[src/rtl/fetch_stage.sv]
// fetch_stage
//  Instruction fetch stage. Owns the PC and issues in-order word fetches on an
//  SRAM-like bus. Returned words are buffered together with the PC they were
//  fetched from, and the buffer head is presented to decode as
//  IF_ID_BUS = {ins[31:0], pc[31:2]}.
//  A redirect from a later stage flushes the buffer. Responses that are still
//  in flight are counted and then discarded when they return.
//  A misaligned redirect target produces a single address-error entry. Fetch
//  then halts until the next redirect.
module fetch_stage #(
   parameter logic [31:0] RESET_PC = 32'hBFC0_0000,
   parameter int unsigned DEPTH    = 2
) (
   input  logic        clk,
   input  logic        resetn,
   output logic        inst_req,
   output logic [31:0] inst_addr,
   input  logic        inst_addr_ok,
   input  logic        inst_data_ok,
   input  logic [31:0] inst_rdata,
   input  logic        redirect_valid,
   input  logic [31:0] redirect_pc,
   input  logic        id_ready,
   output logic        if_valid,
   output logic [61:0] IF_ID_BUS,
   output logic        if_adel
);

   localparam int unsigned PW = $clog2(DEPTH);
   localparam int unsigned CW = PW + 1;

   localparam logic [CW-1:0] DEPTH_C  = CW'(DEPTH);
   localparam logic [CW-1:0] CNT_ZERO = {CW{1'b0}};
   localparam logic [CW-1:0] CNT_ONE  = CW'(1'b1);
   localparam logic [PW-1:0] PTR_ZERO = {PW{1'b0}};
   localparam logic [PW-1:0] PTR_ONE  = PW'(1'b1);

   // fetch_st encodings
   localparam logic [1:0] ST_RUN       = 2'd0;
   localparam logic [1:0] ST_DRAIN     = 2'd1;
   localparam logic [1:0] ST_HALT_ADEL = 2'd2;

   // control state
   logic [31:0]   pc_r;
   logic [1:0]    fetch_st_r;
   logic [1:0]    fetch_st_nx_s;
   logic [CW-1:0] outstanding_r;
   logic [CW-1:0] drop_cnt_r;
   logic [CW-1:0] out_nx_s;
   logic [CW-1:0] drop_nx_s;

   // PC tags of accepted requests, consumed in order by responses
   logic [29:0]   tag_mem_r [DEPTH];
   logic [PW-1:0] tag_wp_r;
   logic [PW-1:0] tag_rp_r;

   // instruction buffer presented to decode
   logic [31:0]   fifo_ins_r  [DEPTH];
   logic [29:0]   fifo_pc_r   [DEPTH];
   logic          fifo_adel_r [DEPTH];
   logic [PW-1:0] fifo_wp_r;
   logic [PW-1:0] fifo_rp_r;
   logic [CW-1:0] fifo_cnt_r;

   // per-cycle qualifiers
   logic [CW:0]   credit_s;
   logic          pc_aligned_s;
   logic          can_fetch_s;
   logic          issue_s;
   logic          accept_s;
   logic          resp_s;
   logic          resp_keep_s;
   logic          adel_push_s;
   logic          push_s;
   logic          pop_s;
   logic [31:0]   wr_ins_s;
   logic [29:0]   wr_pc_s;
   logic          wr_adel_s;

   // Decode this cycle's issue, accept, response and buffer events.
   // The request depends only on registered state, redirect_valid and reset,
   // so there is no combinational path from inst_addr_ok to inst_req.
   always_comb begin
      credit_s     = {1'b0, outstanding_r} + {1'b0, fifo_cnt_r};
      pc_aligned_s = (pc_r[1:0] == 2'b00);
      can_fetch_s  = (fetch_st_r == ST_RUN) && (drop_cnt_r == CNT_ZERO) && !redirect_valid;
      issue_s      = resetn && can_fetch_s && pc_aligned_s && (credit_s < {1'b0, DEPTH_C});
      accept_s     = issue_s && inst_addr_ok;
      resp_s       = inst_data_ok && (outstanding_r != CNT_ZERO);
      resp_keep_s  = resp_s && !redirect_valid && (drop_cnt_r == CNT_ZERO);
      adel_push_s  = can_fetch_s && !pc_aligned_s && (outstanding_r == CNT_ZERO) &&
                     (fifo_cnt_r < DEPTH_C);
      push_s       = resp_keep_s || adel_push_s;
      pop_s        = (fifo_cnt_r != CNT_ZERO) && id_ready && !redirect_valid;
   end

   // Next values of the outstanding and drop counters.
   // A redirect turns every request still in flight into one that must be dropped.
   always_comb begin
      out_nx_s  = outstanding_r;
      drop_nx_s = drop_cnt_r;
      if (accept_s && !resp_s) begin
         out_nx_s = outstanding_r + CNT_ONE;
      end else if (!accept_s && resp_s) begin
         out_nx_s = outstanding_r - CNT_ONE;
      end else begin
         out_nx_s = outstanding_r;
      end
      if (redirect_valid) begin
         drop_nx_s = out_nx_s;
      end else if (resp_s && (drop_cnt_r != CNT_ZERO)) begin
         drop_nx_s = drop_cnt_r - CNT_ONE;
      end else begin
         drop_nx_s = drop_cnt_r;
      end
   end

   // Fetch state machine. A redirect overrides every state.
   always_comb begin
      fetch_st_nx_s = fetch_st_r;
      if (redirect_valid) begin
         if (drop_nx_s != CNT_ZERO) begin
            fetch_st_nx_s = ST_DRAIN;
         end else begin
            fetch_st_nx_s = ST_RUN;
         end
      end else begin
         case (fetch_st_r)
            ST_RUN: begin
               if (adel_push_s) begin
                  fetch_st_nx_s = ST_HALT_ADEL;
               end else begin
                  fetch_st_nx_s = ST_RUN;
               end
            end
            ST_DRAIN: begin
               if (drop_nx_s == CNT_ZERO) begin
                  fetch_st_nx_s = ST_RUN;
               end else begin
                  fetch_st_nx_s = ST_DRAIN;
               end
            end
            ST_HALT_ADEL: fetch_st_nx_s = ST_HALT_ADEL;
            default:      fetch_st_nx_s = ST_RUN;
         endcase
      end
   end

   // Select the buffer write data: either an address-error entry or a fetched word.
   always_comb begin
      if (adel_push_s) begin
         wr_ins_s  = 32'h0000_0000;
         wr_pc_s   = pc_r[31:2];
         wr_adel_s = 1'b1;
      end else begin
         wr_ins_s  = inst_rdata;
         wr_pc_s   = tag_mem_r[tag_rp_r];
         wr_adel_s = 1'b0;
      end
   end

   // Update the PC, the fetch state and the in-flight counters.
   always_ff @(posedge clk or negedge resetn) begin
      if (!resetn) begin
         pc_r          <= RESET_PC;
         fetch_st_r    <= ST_RUN;
         outstanding_r <= CNT_ZERO;
         drop_cnt_r    <= CNT_ZERO;
      end else begin
         fetch_st_r    <= fetch_st_nx_s;
         outstanding_r <= out_nx_s;
         drop_cnt_r    <= drop_nx_s;
         if (redirect_valid) begin
            pc_r <= redirect_pc;
         end else if (accept_s) begin
            pc_r <= pc_r + 32'd4;
         end else begin
            pc_r <= pc_r;
         end
      end
   end

   // PC tag queue. Dropped responses still consume their tag, so the queue
   // stays aligned with the bus.
   always_ff @(posedge clk or negedge resetn) begin
      if (!resetn) begin
         tag_wp_r <= PTR_ZERO;
         tag_rp_r <= PTR_ZERO;
         for (int i = 0; i < int'(DEPTH); i++) begin
            tag_mem_r[i] <= 30'h0000_0000;
         end
      end else begin
         if (accept_s) begin
            tag_mem_r[tag_wp_r] <= pc_r[31:2];
            tag_wp_r            <= tag_wp_r + PTR_ONE;
         end
         if (resp_s) begin
            tag_rp_r <= tag_rp_r + PTR_ONE;
         end
      end
   end

   // Instruction buffer. A redirect empties it; otherwise a push and a pop in
   // the same cycle are both performed.
   always_ff @(posedge clk or negedge resetn) begin
      if (!resetn) begin
         fifo_wp_r  <= PTR_ZERO;
         fifo_rp_r  <= PTR_ZERO;
         fifo_cnt_r <= CNT_ZERO;
         for (int i = 0; i < int'(DEPTH); i++) begin
            fifo_ins_r[i]  <= 32'h0000_0000;
            fifo_pc_r[i]   <= 30'h0000_0000;
            fifo_adel_r[i] <= 1'b0;
         end
      end else if (redirect_valid) begin
         fifo_wp_r  <= PTR_ZERO;
         fifo_rp_r  <= PTR_ZERO;
         fifo_cnt_r <= CNT_ZERO;
      end else begin
         if (push_s) begin
            fifo_ins_r[fifo_wp_r]  <= wr_ins_s;
            fifo_pc_r[fifo_wp_r]   <= wr_pc_s;
            fifo_adel_r[fifo_wp_r] <= wr_adel_s;
            fifo_wp_r              <= fifo_wp_r + PTR_ONE;
         end
         if (pop_s) begin
            fifo_rp_r <= fifo_rp_r + PTR_ONE;
         end
         case ({push_s, pop_s})
            2'b10:   fifo_cnt_r <= fifo_cnt_r + CNT_ONE;
            2'b01:   fifo_cnt_r <= fifo_cnt_r - CNT_ONE;
            default: fifo_cnt_r <= fifo_cnt_r;
         endcase
      end
   end

   // Present the buffer head to decode. The bus reads as zero when the buffer is empty.
   always_comb begin
      if_valid = (fifo_cnt_r != CNT_ZERO);
      if (fifo_cnt_r != CNT_ZERO) begin
         IF_ID_BUS = {fifo_ins_r[fifo_rp_r], fifo_pc_r[fifo_rp_r]};
         if_adel   = fifo_adel_r[fifo_rp_r];
      end else begin
         IF_ID_BUS = 62'h0;
         if_adel   = 1'b0;
      end
   end

   assign inst_req  = issue_s;
   assign inst_addr = pc_r;

endmodule
[config.mk]
export PLATFORM = ihp-sg13g2
export DESIGN_NAME = fetch_stage
export DESIGN_NICKNAME = d
export VERILOG_FILES = /design/src/rtl/fetch_stage.sv
export SDC_FILE = /design/constraint.sdc
export NUM_CORES = 1
export LEC_CHECK = 0
export ABC_AREA = 1
export BUFFER_PORTS_ARGS = -buffer_cell sg13g2_buf_1
export CELL_PAD_IN_SITES_DETAIL_PLACEMENT = 0
export CELL_PAD_IN_SITES_GLOBAL_PLACEMENT = 1
export CORE_MARGIN = 30
export CORE_UTILIZATION = 42
export DETAILED_ROUTE_END_ITERATION = 7
export MAX_ROUTING_LAYER = Metal4
export PLACE_DENSITY = 0.83
export SLEW_MARGIN = 20
export SYNTH_ARGS = -nofsm -noshare
export SYNTH_HDL_FRONTEND = slang
export SYNTH_SLANG_ARGS = --single-unit
[constraint.sdc]
create_clock -name clk -period 3.3 [get_ports clk]
set_input_delay 0.165 -clock clk [delete_from_list [all_inputs] [get_ports clk]]
set_output_delay 0.165 -clock clk [all_outputs]
set_load 0.1 [all_outputs]
[ihp-sg13g2_excerpts/config.mk]
# From ihp-sg13g2/config.mk (excerpt)
# A value set with ?= is a default, which the design's own settings replace.
export DONT_USE_CELLS += \
sg13g2_lgcp_1 \
sg13g2_sighold \
sg13g2_slgcp_1 \
sg13g2_dfrbp_2
export IO_PLACER_V ?= Metal2
export IO_PLACER_H ?= Metal3
export CORE_MARGIN ?= 17.5
export PLACE_DENSITY ?= 0.65
export MIN_ROUTING_LAYER    ?= Metal2
export MAX_ROUTING_LAYER    ?= Metal5
[ihp-sg13g2_excerpts/tech.lef]
# From ihp-sg13g2/lef/sg13g2_tech.lef (excerpt)
LAYER Metal2
  TYPE ROUTING ;
  DIRECTION VERTICAL ;
  PITCH 0.48 ;
  WIDTH 0.20 ;
END Metal2
LAYER Metal3
  TYPE ROUTING ;
  DIRECTION HORIZONTAL ;
  PITCH 0.42 ;
  WIDTH 0.20 ;
END Metal3
LAYER Metal4
  TYPE ROUTING ;
  DIRECTION VERTICAL ;
  PITCH 0.48 ;
  WIDTH 0.20 ;
END Metal4
LAYER Metal5
  TYPE ROUTING ;
  DIRECTION HORIZONTAL ;
  PITCH 0.42 ;
  WIDTH 0.20 ;
END Metal5
# From ihp-sg13g2/lef/sg13g2_stdcell.lef (excerpt)
SITE CoreSite
  CLASS CORE ;
  SIZE 0.48 BY 3.78 ;
END CoreSite
[ihp-sg13g2_excerpts/setRC.tcl]
# From ihp-sg13g2/setRC.tcl (excerpt)
# kohm/um and pF/um, for estimates until the routed wires are extracted.
set_layer_rc -layer Metal2 -resistance 2.53519E-03 -capacitance 1.69121E-04
set_layer_rc -layer Metal3 -resistance 1.54329E-03 -capacitance 1.82832E-04
set_layer_rc -layer Metal4 -resistance 6.31424E-04 -capacitance 1.66454E-04
set_layer_rc -layer Metal5 -resistance 6.84051E-04 -capacitance 8.57431E-05
set_wire_rc -signal -resistance 2.07259E-03 -capacitance 1.73072E-04
set_wire_rc -clock -resistance 2.48603E-03 -capacitance 1.44812E-04
[ihp-sg13g2_excerpts/cells.lib]
/* Excerpt of the cell library that the flow read, with its values unchanged. Cells: for some kinds
   of gate, the type with the most total area after synthesis of the first run. It also covers part
   of the worst setup path after synthesis of the first run. Delay tables are given for some arcs of
   that path. Everything else is left out. */
/* ihp-sg13g2/lib/sg13g2_stdcell_typ_1p20V_25C.lib */
library (sg13g2_stdcell_typ_1p20V_25C) {
  delay_model : table_lookup;
  capacitive_load_unit (1,pf);
  leakage_power_unit : "1pW";
  time_unit : "1ns";
  voltage_unit : "1V";
  input_threshold_pct_fall : 50;
  input_threshold_pct_rise : 50;
  nom_temperature : 25;
  nom_voltage : 1.2;
  output_threshold_pct_fall : 50;
  output_threshold_pct_rise : 50;
  slew_lower_threshold_pct_fall : 20;
  slew_lower_threshold_pct_rise : 20;
  slew_upper_threshold_pct_fall : 80;
  slew_upper_threshold_pct_rise : 80;
  operating_conditions (sg13g2_stdcell_typ_1p20V_25C) {
    process : 1;
    temperature : 25;
    voltage : 1.2;
  }
  lu_table_template (TIMING_DELAY_7x7ds1) {
    variable_1 : input_net_transition;
    variable_2 : total_output_net_capacitance;
  }
  cell (sg13g2_buf_4) {
    area : 14.5152;
    pin (X) {
      direction : "output";
      function : "A";
      max_capacitance : 1.2;
      timing () {
        related_pin : "A";
        timing_sense : positive_unate;
        timing_type : combinational;
        cell_fall (TIMING_DELAY_7x7ds1) {
          index_1 ("0.0186, 0.0966, 0.174, 0.3294, 0.6408, 1.263, 2.5074");
          index_2 ("0.001, 0.0936, 0.156, 0.2592, 0.432, 0.72, 1.2");
          values ( \
            "0.0624446, 0.126646, 0.162059, 0.219971, 0.3164, 0.47678, 0.744084", \
            "0.0998451, 0.165055, 0.200625, 0.258456, 0.354944, 0.515315, 0.782426", \
            "0.124525, 0.191821, 0.227359, 0.285247, 0.381483, 0.541902, 0.809068", \
            "0.159644, 0.231784, 0.267445, 0.325087, 0.421314, 0.581694, 0.848629", \
            "0.206049, 0.287523, 0.324136, 0.381138, 0.476863, 0.636349, 0.903047", \
            "0.260422, 0.356317, 0.393672, 0.451581, 0.546171, 0.704788, 0.970741", \
            "0.316414, 0.433542, 0.476436, 0.536923, 0.632485, 0.792146, 1.05667" \
          );
        }
      }
    }
    pin (A) {
      direction : "input";
      capacitance : 0.00370215;
    }
  }
  cell (sg13g2_dfrbpq_1) {
    area : 48.9888;
    cell_leakage_power : 510.516;
    pin (Q) {
      direction : "output";
      function : "IQ";
      max_capacitance : 0.3;
    }
    pin (CLK) {
      direction : "input";
      capacitance : 0.00276968;
    }
    pin (D) {
      direction : "input";
      capacitance : 0.00141962;
    }
    pin (RESET_B) {
      direction : "input";
      capacitance : 0.00508666;
    }
    ff (IQ,IQN) {
      clear : "RESET_B'";
      clocked_on : "CLK";
      next_state : "D";
    }
  }
  cell (sg13g2_inv_1) {
    area : 5.4432;
    cell_leakage_power : 63.0032;
    pin (Y) {
      direction : "output";
      function : "!(A)";
      max_capacitance : 0.3;
    }
    pin (A) {
      direction : "input";
      capacitance : 0.00286745;
    }
  }
  cell (sg13g2_nand2_1) {
    area : 7.2576;
    cell_leakage_power : 81.2456;
    pin (Y) {
      direction : "output";
      function : "!(A*B)";
      max_capacitance : 0.3;
      timing () {
        related_pin : "A";
        timing_sense : negative_unate;
        timing_type : combinational;
        cell_fall (TIMING_DELAY_7x7ds1) {
          index_1 ("0.0186, 0.0966, 0.174, 0.3294, 0.6408, 1.263, 2.5074");
          index_2 ("0.001, 0.0234, 0.039, 0.0648, 0.108, 0.18, 0.3");
          values ( \
            "0.0301493, 0.124142, 0.187883, 0.29313, 0.469409, 0.762919, 1.25192", \
            "0.0529312, 0.165599, 0.230177, 0.335584, 0.511926, 0.805905, 1.2946", \
            "0.0657727, 0.201198, 0.27019, 0.377409, 0.55381, 0.84744, 1.33675", \
            "0.083334, 0.257155, 0.338092, 0.455491, 0.636576, 0.930417, 1.41947", \
            "0.108238, 0.339725, 0.442995, 0.58445, 0.789091, 1.09727, 1.58804", \
            "0.142924, 0.458353, 0.594399, 0.778627, 1.03151, 1.38982, 1.91688", \
            "0.191579, 0.617376, 0.80621, 1.05328, 1.38733, 1.84044, 2.47157" \
          );
        }
      }
    }
    pin (A) {
      direction : "input";
      capacitance : 0.00288593;
    }
    pin (B) {
      direction : "input";
      capacitance : 0.00297812;
    }
  }
  cell (sg13g2_o21ai_1) {
    area : 9.072;
    cell_leakage_power : 126.64;
    pin (Y) {
      direction : "output";
      function : "!((A1+A2)*B1)";
      max_capacitance : 0.3;
      timing () {
        related_pin : "A1";
        timing_sense : negative_unate;
        timing_type : combinational;
        cell_rise (TIMING_DELAY_7x7ds1) {
          index_1 ("0.0186, 0.0966, 0.174, 0.3294, 0.6408, 1.263, 2.5074");
          index_2 ("0.001, 0.0234, 0.039, 0.0648, 0.108, 0.18, 0.3");
          values ( \
            "0.0668415, 0.223627, 0.330984, 0.508018, 0.804765, 1.29807, 2.12143", \
            "0.0953483, 0.256032, 0.363672, 0.540956, 0.837477, 1.33134, 2.15476", \
            "0.113884, 0.283765, 0.391799, 0.569293, 0.86581, 1.36012, 2.18272", \
            "0.14018, 0.334521, 0.447091, 0.626565, 0.923634, 1.41808, 2.24234", \
            "0.177062, 0.419033, 0.545726, 0.737104, 1.04045, 1.5361, 2.35958", \
            "0.230108, 0.545586, 0.69841, 0.92049, 1.25197, 1.76604, 2.59242", \
            "0.311662, 0.729801, 0.929623, 1.20332, 1.59581, 2.17108, 3.04503" \
          );
        }
      }
    }
    pin (A1) {
      direction : "input";
      capacitance : 0.00337155;
    }
    pin (A2) {
      direction : "input";
      capacitance : 0.0033406;
    }
    pin (B1) {
      direction : "input";
      capacitance : 0.00320963;
    }
  }
}
; ---- Use of the excerpt's cells after synthesis of the first run
[synth_cells_by_type]
columns = lib_cell, count, area_um2
row1 = dfrbpq_1, 230, 11267.4
row2 = o21ai_1, 253, 2295.2
row3 = nand2_1, 141, 1023.3
row4 = inv_1, 140, 762.0
row5 = buf_4, 6, 87.1
row6 = types not in the excerpt (20), 505, 4936.3
row7 = all cells, 1275, 20371.4

; ---- Worst setup path after synthesis of the first run, arc by arc
; OpenSTA, ideal clock, no wires.
[synth_path_start]
path_kind = register to register
launch_clock_arrival_ns = 0.0000
[synth_path_arcs]
columns = lib_cell, pins, edge_in_out, input_transition_ns, load_pF, arc_delay_ns, out_arrival_ns
row1 = dfrbpq_1, CLK->Q, rise->rise, 0.0000, 0.1087, 0.4492, 0.4492
row2 = buf_8, A->X, rise->rise, 0.4451, 0.0180, 0.1797, 0.6289
row3 = nand3_1, A->Y, rise->fall, 0.0416, 0.0165, 0.1483, 0.7772
row4 = nor3_2, C->Y, fall->rise, 0.2116, 0.0104, 0.1374, 0.9146
row5 = nand4_1, A->Y, rise->fall, 0.1268, 0.0165, 0.2231, 1.1377
row6 = nor3_2, C->Y, fall->rise, 0.2623, 0.0132, 0.1622, 1.2999
row7 = nand4_1, A->Y, rise->fall, 0.1500, 0.0036, 0.1183, 1.4182
row8 = buf_4, A->X, fall->fall, 0.1336, 0.0165, 0.1227, 1.5409
row9 = nor3_2, C->Y, fall->rise, 0.0319, 0.0162, 0.1193, 1.6603
row10 = nand4_1, A->Y, rise->fall, 0.1422, 0.0140, 0.2072, 1.8675
row11 = nor3_2, C->Y, fall->rise, 0.2375, 0.0117, 0.1491, 2.0165
row12 = nand4_1, A->Y, rise->fall, 0.1378, 0.0142, 0.2074, 2.2239
row13 = nor3_2, C->Y, fall->rise, 0.2413, 0.0200, 0.1946, 2.4185
row14 = nand2b_1, B->Y, rise->fall, 0.1857, 0.0054, 0.1015, 2.5200
row15 = and2_1, A->X, fall->fall, 0.0639, 0.0033, 0.0816, 2.6016
row16 = o21ai_1, A1->Y, fall->rise, 0.0228, 0.0029, 0.0819, 2.6835
row17 = nand2_1, A->Y, rise->fall, 0.0683, 0.0014, 0.0467, 2.7302
[synth_path_end]
arrival_ns = 2.7302
t_required_ns = 3.1783
path_slack_ns = 0.4481

==> results.cfg, run 1 <==
[pwr]
ir_drop_mv = 8.291
seq_power_share = 0.459
switching_power_w = 0.004337
clockPowerShare = 0.198
internal_power_w = 0.007909
p_per_area_nw_per_um2 = 518.5
p_leak_nw = 1662
p_comb_frac = 0.343
switching_share = 0.3541

[route]
wl_metal4_um = 620
drt-total-wl_um = 43310
drtIter0Drc = 474
metal3WireLength_um = 21020
num_vias = 9506
final_antenna_net_count = 0
wl_per_cell_um = 27.94
wl_metal2_um = 21670
vias_per_cell = 6.133
route.detailed.drc = 0
drt_first_pass_iters = 4

[job]
cap_violations = 0

[critical_path]
critPathCaptureType = flip-flop
r2r-start = inst_addr[2]$_DFFE_PN0P_
critPathArrivalTime_ns = 3.15
path_max_fanout = 7
startpoint_type = flip-flop
critical_path_class = reg -> reg
crit_required_ns = 3.47
r2r_cells = 15
ff2ff_setup_slack_ns = 0.32
worstReg2RegEnd = inst_addr[31]$_DFFE_PN1P_

[global_route]
antenna_found_initial = 0
grt_pass1_wl_um = 66450
grt_max_degree = 9
track_usage = 0.09944
grt_pass1_vias = 10020
gr-total-overflow = 0

[timing]
hold_viol_final = 0
rsz0062_at_grt = no
fin_crit_sh = 0.9016
setup_tns_ns = 0
drv_fanout = 0
drv_slew = 0
setup_violations = 0
tightest_slew_ns = 0.5446
fin_worst_skew_ns = 0.004350
min_period_ns = 2.975
max_freq_mhz = 336.1
maxSlewHeadroom = 0.7828

[floorplan]
ios = 167
core_area_um2 = 48200
die_area_um2 = 78530
start_util = 0.4227
rows = 58
die_w_um = 280.2
tap_cells = 0
dieHeight_um = 280.2

[layout]
multi_input_area_um2 = 7419
nFillCells = 2808
regArea_um2 = 11270
diodes = 0
area_growth_pct = 15.93
drive_gt1_frac = 0.03806
nets = 1618
stdcell_area_um2 = 23620

[clock_tree]
cts.path.max_buffers = 3
clk_pin_slew_ns = 0.03
clk_latency_ns = 0.29
postCtsResizedCells = 0
htreeDepth = 3
cts_hold_buffers = 0
cts_setup_buffers = 0
root_buffer = buf_8
cts_tree = built
numCtsBuffers = 38
cts.sinks = 230

[logic_synthesis]
synth_top_cell_by_area = dfrbpq_1
synth.distinct_cells = 25
synth_most_common_cell = o21ai_1
synth_top_cells_by_count = o21ai_1, dfrbpq_1, nand2_1
synth.area.top_cells = dfrbpq_1, o21ai_1, nand2_1
syn_area_um2 = 20370
ys_seq_elements = 230
seq_area_frac_synth = 0.5531
yosys_warnings = 1
syn_nets = 1345
ys.flop_type = dfrbpq_1
postSynthCellCount = 1275
synth_top_area_frac = 0.5531
avgSynthCellArea_um2 = 15.98

[min_path]
hold_path_depth = 3
hp-start = redirect_pc[2]
hold_path_class = in -> reg
hold_end = inst_addr[2]$_DFFE_PN0P_

[status]
status = completed

[place]
finalWeightedCongestion = 0.6798
io_buffers = 166
place_hpwl_um = 34530
place_area_um2 = 21950
flip-flops by register name, summed over array words and instances (netlist names), 32 cells and up:
| register | flops |
|---|---|
| fifo_ins_r | 64 |
| fifo_pc_r | 60 |
| inst_addr | 32 |
| tag_mem_r | 60 |
metrics by stage:
step | util | total power (W) | setup WS, ns | hold slack (ns) | cells
2_1_floorplan | - | 0.008872 | 0.4481 | 0.2620 | 1275
3_5_place_dp | 0.4554 | 0.009877 | 0.4030 | 0.2787 | 1508
4_1_cts | 0.4900 | 0.01232 | 0.3882 | 0.02325 | 1550
3_3_place_gp | 0.4554 | 0.009810 | 0.5079 | 0.2753 | 1508
6_report | 0.4900 | 0.01225 | 0.3248 | 0.04628 | 1550
5_1_grt | 0.4900 | 0.01280 | 0.02209 | 0.01905 | 1550
layer usage:
metal | track usage | vias to the layer above | part of all wire
Metal1 | - | 5003 | -
Metal2 | 0.1671 | 4384 | 0.50
Metal3 | 0.1245 | 119 | 0.49
Metal4 | 0 | 0 | 0.014
Metal5 | - | - | 0
cell type report:
type / instances / share of cell area
inverters: 146 / 0.03411
clock inverters: 1 / 0.0003073
multi-input cells: 795 / 0.3141
clock buffers: 41 / 0.07045
repair buffers: 337 / 0.1039
flip-flops and latches: 230 / 0.4771
worst max-delay path by stage:
stage	from	to	slack, ns	cells after the start
4_1_cts	inst_addr[2]$_DFFE_PN0P_	inst_addr[29]$_DFFE_PN1P_	0.39	14
6_report	inst_addr[2]$_DFFE_PN0P_	inst_addr[31]$_DFFE_PN1P_	0.32	15
5_1_grt	inst_addr[2]$_DFFE_PN0P_	inst_addr[29]$_DFFE_PN1P_	0.02	14
3_5_place_dp	inst_addr[2]$_DFFE_PN0P_	inst_addr[29]$_DFFE_PN1P_	0.40	14
2_1_floorplan	inst_addr[2]$_DFFE_PN0P_	inst_addr[29]$_DFFE_PN1P_	0.45	16
3_3_place_gp	inst_addr[2]$_DFFE_PN0P_	inst_addr[29]$_DFFE_PN1P_	0.51	14
placed cells by master, fill, tap and decap left out, drive strengths merged, types with 18 or more instances in the layout:
master  count
o21ai     253
a22oi      18
buf       378
dfrbpq    230
a221oi     30
inv       147
a21oi      77
mux2       32
nand2b     39
nand2     141
nor2       79
nand3      93
power by group through the flow:
| stage | Combinational [W] | Sequential (W) | Clock, W |
|---|---|---|---|
| after global routing | 0.00456 | 0.00570 | 0.00254 |
| after detailed placement | 0.00422 | 0.00566 | 0 |
| after CTS | 0.00424 | 0.00563 | 0.00245 |
| final | 0.00420 | 0.00562 | 0.00243 |
| after global placement | 0.00418 | 0.00563 | 0 |
| after floorplan | 0.00323 | 0.00564 | 0 |
kinds of logic (layout without fill, tap and decap cells):
kind of cell | count (synthesis) | count (layout) | share of synthesized area
buffers and inverters | 250 | 525 | 0.08274
and+or+nand+nor | 374 | 374 | 0.1499
AOI/OAI and AO/OA | 378 | 378 | 0.1779
DFF | 230 | 230 | 0.5531
muxes | 32 | 32 | 0.02850
xor gates and xnor gates | 11 | 11 | 0.007838
critical path, cell delays in order, from the launching register on:
cell	delay [ns]
dfrbpq_1	0.24
nand3_1	0.23
nor3_2	0.18
nand4_1	0.20
nor3_2	0.18
nand4_1	0.29
nor3_2	0.21
nand4_1	0.26
nor3_2	0.20
nand4_1	0.27
nor3_2	0.25
nand3_1	0.15
nand2_1	0.06
nand3_1	0.07
nand2_1	0.05
nand2_1	0.04
(Power assumes the default switching activity.)
==> run 2: changes to the inputs <==
--- a/config.mk
+++ b/config.mk
@@ -7,13 +7,16 @@
 export LEC_CHECK = 0
 export ABC_AREA = 1
 export BUFFER_PORTS_ARGS = -buffer_cell sg13g2_buf_1
+export CAP_MARGIN = 20
 export CELL_PAD_IN_SITES_DETAIL_PLACEMENT = 0
 export CELL_PAD_IN_SITES_GLOBAL_PLACEMENT = 1
 export CORE_MARGIN = 30
 export CORE_UTILIZATION = 42
+export CTS_BUF_LIST = sg13g2_buf_2
 export DETAILED_ROUTE_END_ITERATION = 7
 export MAX_ROUTING_LAYER = Metal4
 export PLACE_DENSITY = 0.83
+export SKIP_LAST_GASP = 1
 export SLEW_MARGIN = 20
 export SYNTH_ARGS = -nofsm -noshare
 export SYNTH_HDL_FRONTEND = slang
==> run 2 against run 1 <==
  * Maximum frequency fell by 0.57%
  * Via count rose by 4.4%
  * Die area did not move
  * Power fell by 11%
  * Wire length rose by 2.9%
  * Count of clock-buffer cells in the layout rose by 24
  * Critical path type unchanged
  * Sequential power barely moved
  * First-iteration DRC count rose by 13%
  * Non-clock buffer count rose by 67
  * Cell count rose by 8.0%
==> results.cfg, run 2 (synthesized netlist as in run 1, its figures left out) <==
[status]
status = completed

[layout]
post-route-util = 0.4944
stdcell_area_um2 = 23830
diodes = 0
layout_common_cells = buf_1, o21ai_1, dfrbpq_1
layout_commonest_cell = buf_1
largest_register_ffs = 64
largest_register = fifo_ins_r
area_growth_pct = 16.96
nFillCells = 2837
nets = 1711
reg_top3 = fifo_ins_r x64, fifo_pc_r x60, tag_mem_r x60
drive_gt1_frac = 0.05137

[critical_path]
startpoint_type = flip-flop
crit_required_ns = 3.63
critPathArrivalTime_ns = 3.32
worstReg2RegEnd = inst_addr[31]$_DFFE_PN1P_
r2r_cells = 15
path_max_fanout = 7
critPathCaptureType = flip-flop
ff2ff_setup_slack_ns = 0.31
critical_path_class = reg -> reg
r2r-start = inst_addr[2]$_DFFE_PN0P_

[floorplan]
ios = 167
rows = 58
die_w_um = 280.2
die_area_um2 = 78530
dieHeight_um = 280.2
core_area_um2 = 48200
start_util = 0.4227
tap_cells = 0

[route]
vias_per_cell = 5.931
wl_per_cell_um = 26.63
num_vias = 9928
drt-total-wl_um = 44580
wl_metal2_um = 22100
drt_first_pass_iters = 4
metal3WireLength_um = 21480
wl_metal4_um = 1001
drtIter0Drc = 536
route.detailed.drc = 0
final_antenna_net_count = 0

[timing]
setup_violations = 0
min_period_ns = 2.992
rsz0062_at_grt = no
drv_slew = 0
hold_viol_final = 0
tightest_slew_ns = 0.5387
fin_crit_sh = 0.9068
drv_fanout = 0
max_freq_mhz = 334.2
maxSlewHeadroom = 0.7852
fin_worst_skew_ns = 0.03731
setup_tns_ns = 0
whs_ns = 0.05460

[clock_tree]
postCtsResizedCells = 0
clk_latency_ns = 0.46
cts.sinks = 230
cts.path.max_buffers = 3
clk_pin_slew_ns = 0.07
cts_setup_buffers = 0
numCtsBuffers = 64
cts_tree = built
cts_hold_buffers = 65
root_buffer = buf_2
htreeDepth = 3

[pwr]
internal_power_w = 0.006728
p_comb_frac = 0.388
switching_power_w = 0.004231
ir_drop_mv = 8.236
p_leak_nw = 1628
switching_share = 0.3860
p_per_area_nw_per_um2 = 460.0
clockPowerShare = 0.103
seq_power_share = 0.510

[place]
finalWeightedCongestion = 0.6798
place_area_um2 = 21950
io_buffers = 166
place_hpwl_um = 34530

[min_path]
hold_path_class = in -> reg
hold_path_depth = 5
hold_end = outstanding_r[1]$_DFF_PN0_
hp-start = inst_addr_ok

[global_route]
grt_pass1_wl_um = 68360
track_usage = 0.1020
antenna_found_initial = 0
gr-total-overflow = 0
grt_max_degree = 9
grt_pass1_vias = 10380

[job]
cap_violations = 0
run 2: cell types whose count changed in the layout (fill, tap and decap cells not counted), sizes merged:
| cell | delta |
|---|---|
| dlygate4sd3 | +67 |
| inv | +33 |
| buf | +24 |
run 2: through the flow:
step	std cells	setup slack (ns)	total power [W]
5_1_grt	1674	0.005956	0.01152
4_1_cts	1672	0.3689	0.01100
2_1_floorplan	1275	0.4481	0.008872
3_5_place_dp	1508	0.4030	0.009877
3_3_place_gp	1508	0.5079	0.009810
6_report	1674	0.3076	0.01096
run 2: worst max path at each step:
stage | start | endpoint | depth (start not counted)
2_1_floorplan | inst_addr[2]$_DFFE_PN0P_ | inst_addr[29]$_DFFE_PN1P_ | 16
5_1_grt | inst_addr[2]$_DFFE_PN0P_ | inst_addr[29]$_DFFE_PN1P_ | 14
4_1_cts | inst_addr[2]$_DFFE_PN0P_ | inst_addr[31]$_DFFE_PN1P_ | 15
3_5_place_dp | inst_addr[2]$_DFFE_PN0P_ | inst_addr[29]$_DFFE_PN1P_ | 14
6_report | inst_addr[2]$_DFFE_PN0P_ | inst_addr[31]$_DFFE_PN1P_ | 15
3_3_place_gp | inst_addr[2]$_DFFE_PN0P_ | inst_addr[29]$_DFFE_PN1P_ | 14
run 2: final cells by class:
| class | instances | area, µm² | share of cell area |
|---|---|---|---|
| sequential | 230 | 11270 | 0.4729 |
| multi-input combinational | 795 | 7419 | 0.3114 |
| timing repair buffer | 404 | 3549 | 0.1489 |
| inverter | 146 | 805.6 | 0.03381 |
| clock buffer | 65 | 589.7 | 0.02475 |
| clock inverter | 34 | 196.0 | 0.008224 |
run 2: routing by layer:
layer	global-route usage	vias up	part of all wire
Metal2	0.1709	4548	0.50
Metal1	-	5212	-
Metal3	0.1274	168	0.48
Metal4	0.0009966	0	0.022
Metal5	-	-	0
run 2: power groups by stage:
stage,sequential [W],clock [W],combinational [W]
final,0.00559,0.00112,0.00425
after CTS,0.00559,0.00112,0.00429
after global placement,0.00563,0,0.00418
after global routing,0.00565,0.00125,0.00461
after detailed placement,0.00566,0,0.00422
after floorplan,0.00564,0,0.00323
run 2: critical path, cell delays in order, from the launching register on:
cell	delay [ns]
dfrbpq_1	0.26
nand3_1	0.22
nor3_2	0.18
nand4_1	0.20
nor3_2	0.17
nand4_1	0.29
nor3_2	0.21
nand4_1	0.26
nor3_2	0.20
nand4_1	0.27
nor3_2	0.24
nand3_1	0.15
nand2_1	0.06
nand3_1	0.07
nand2_1	0.05
nand2_1	0.04
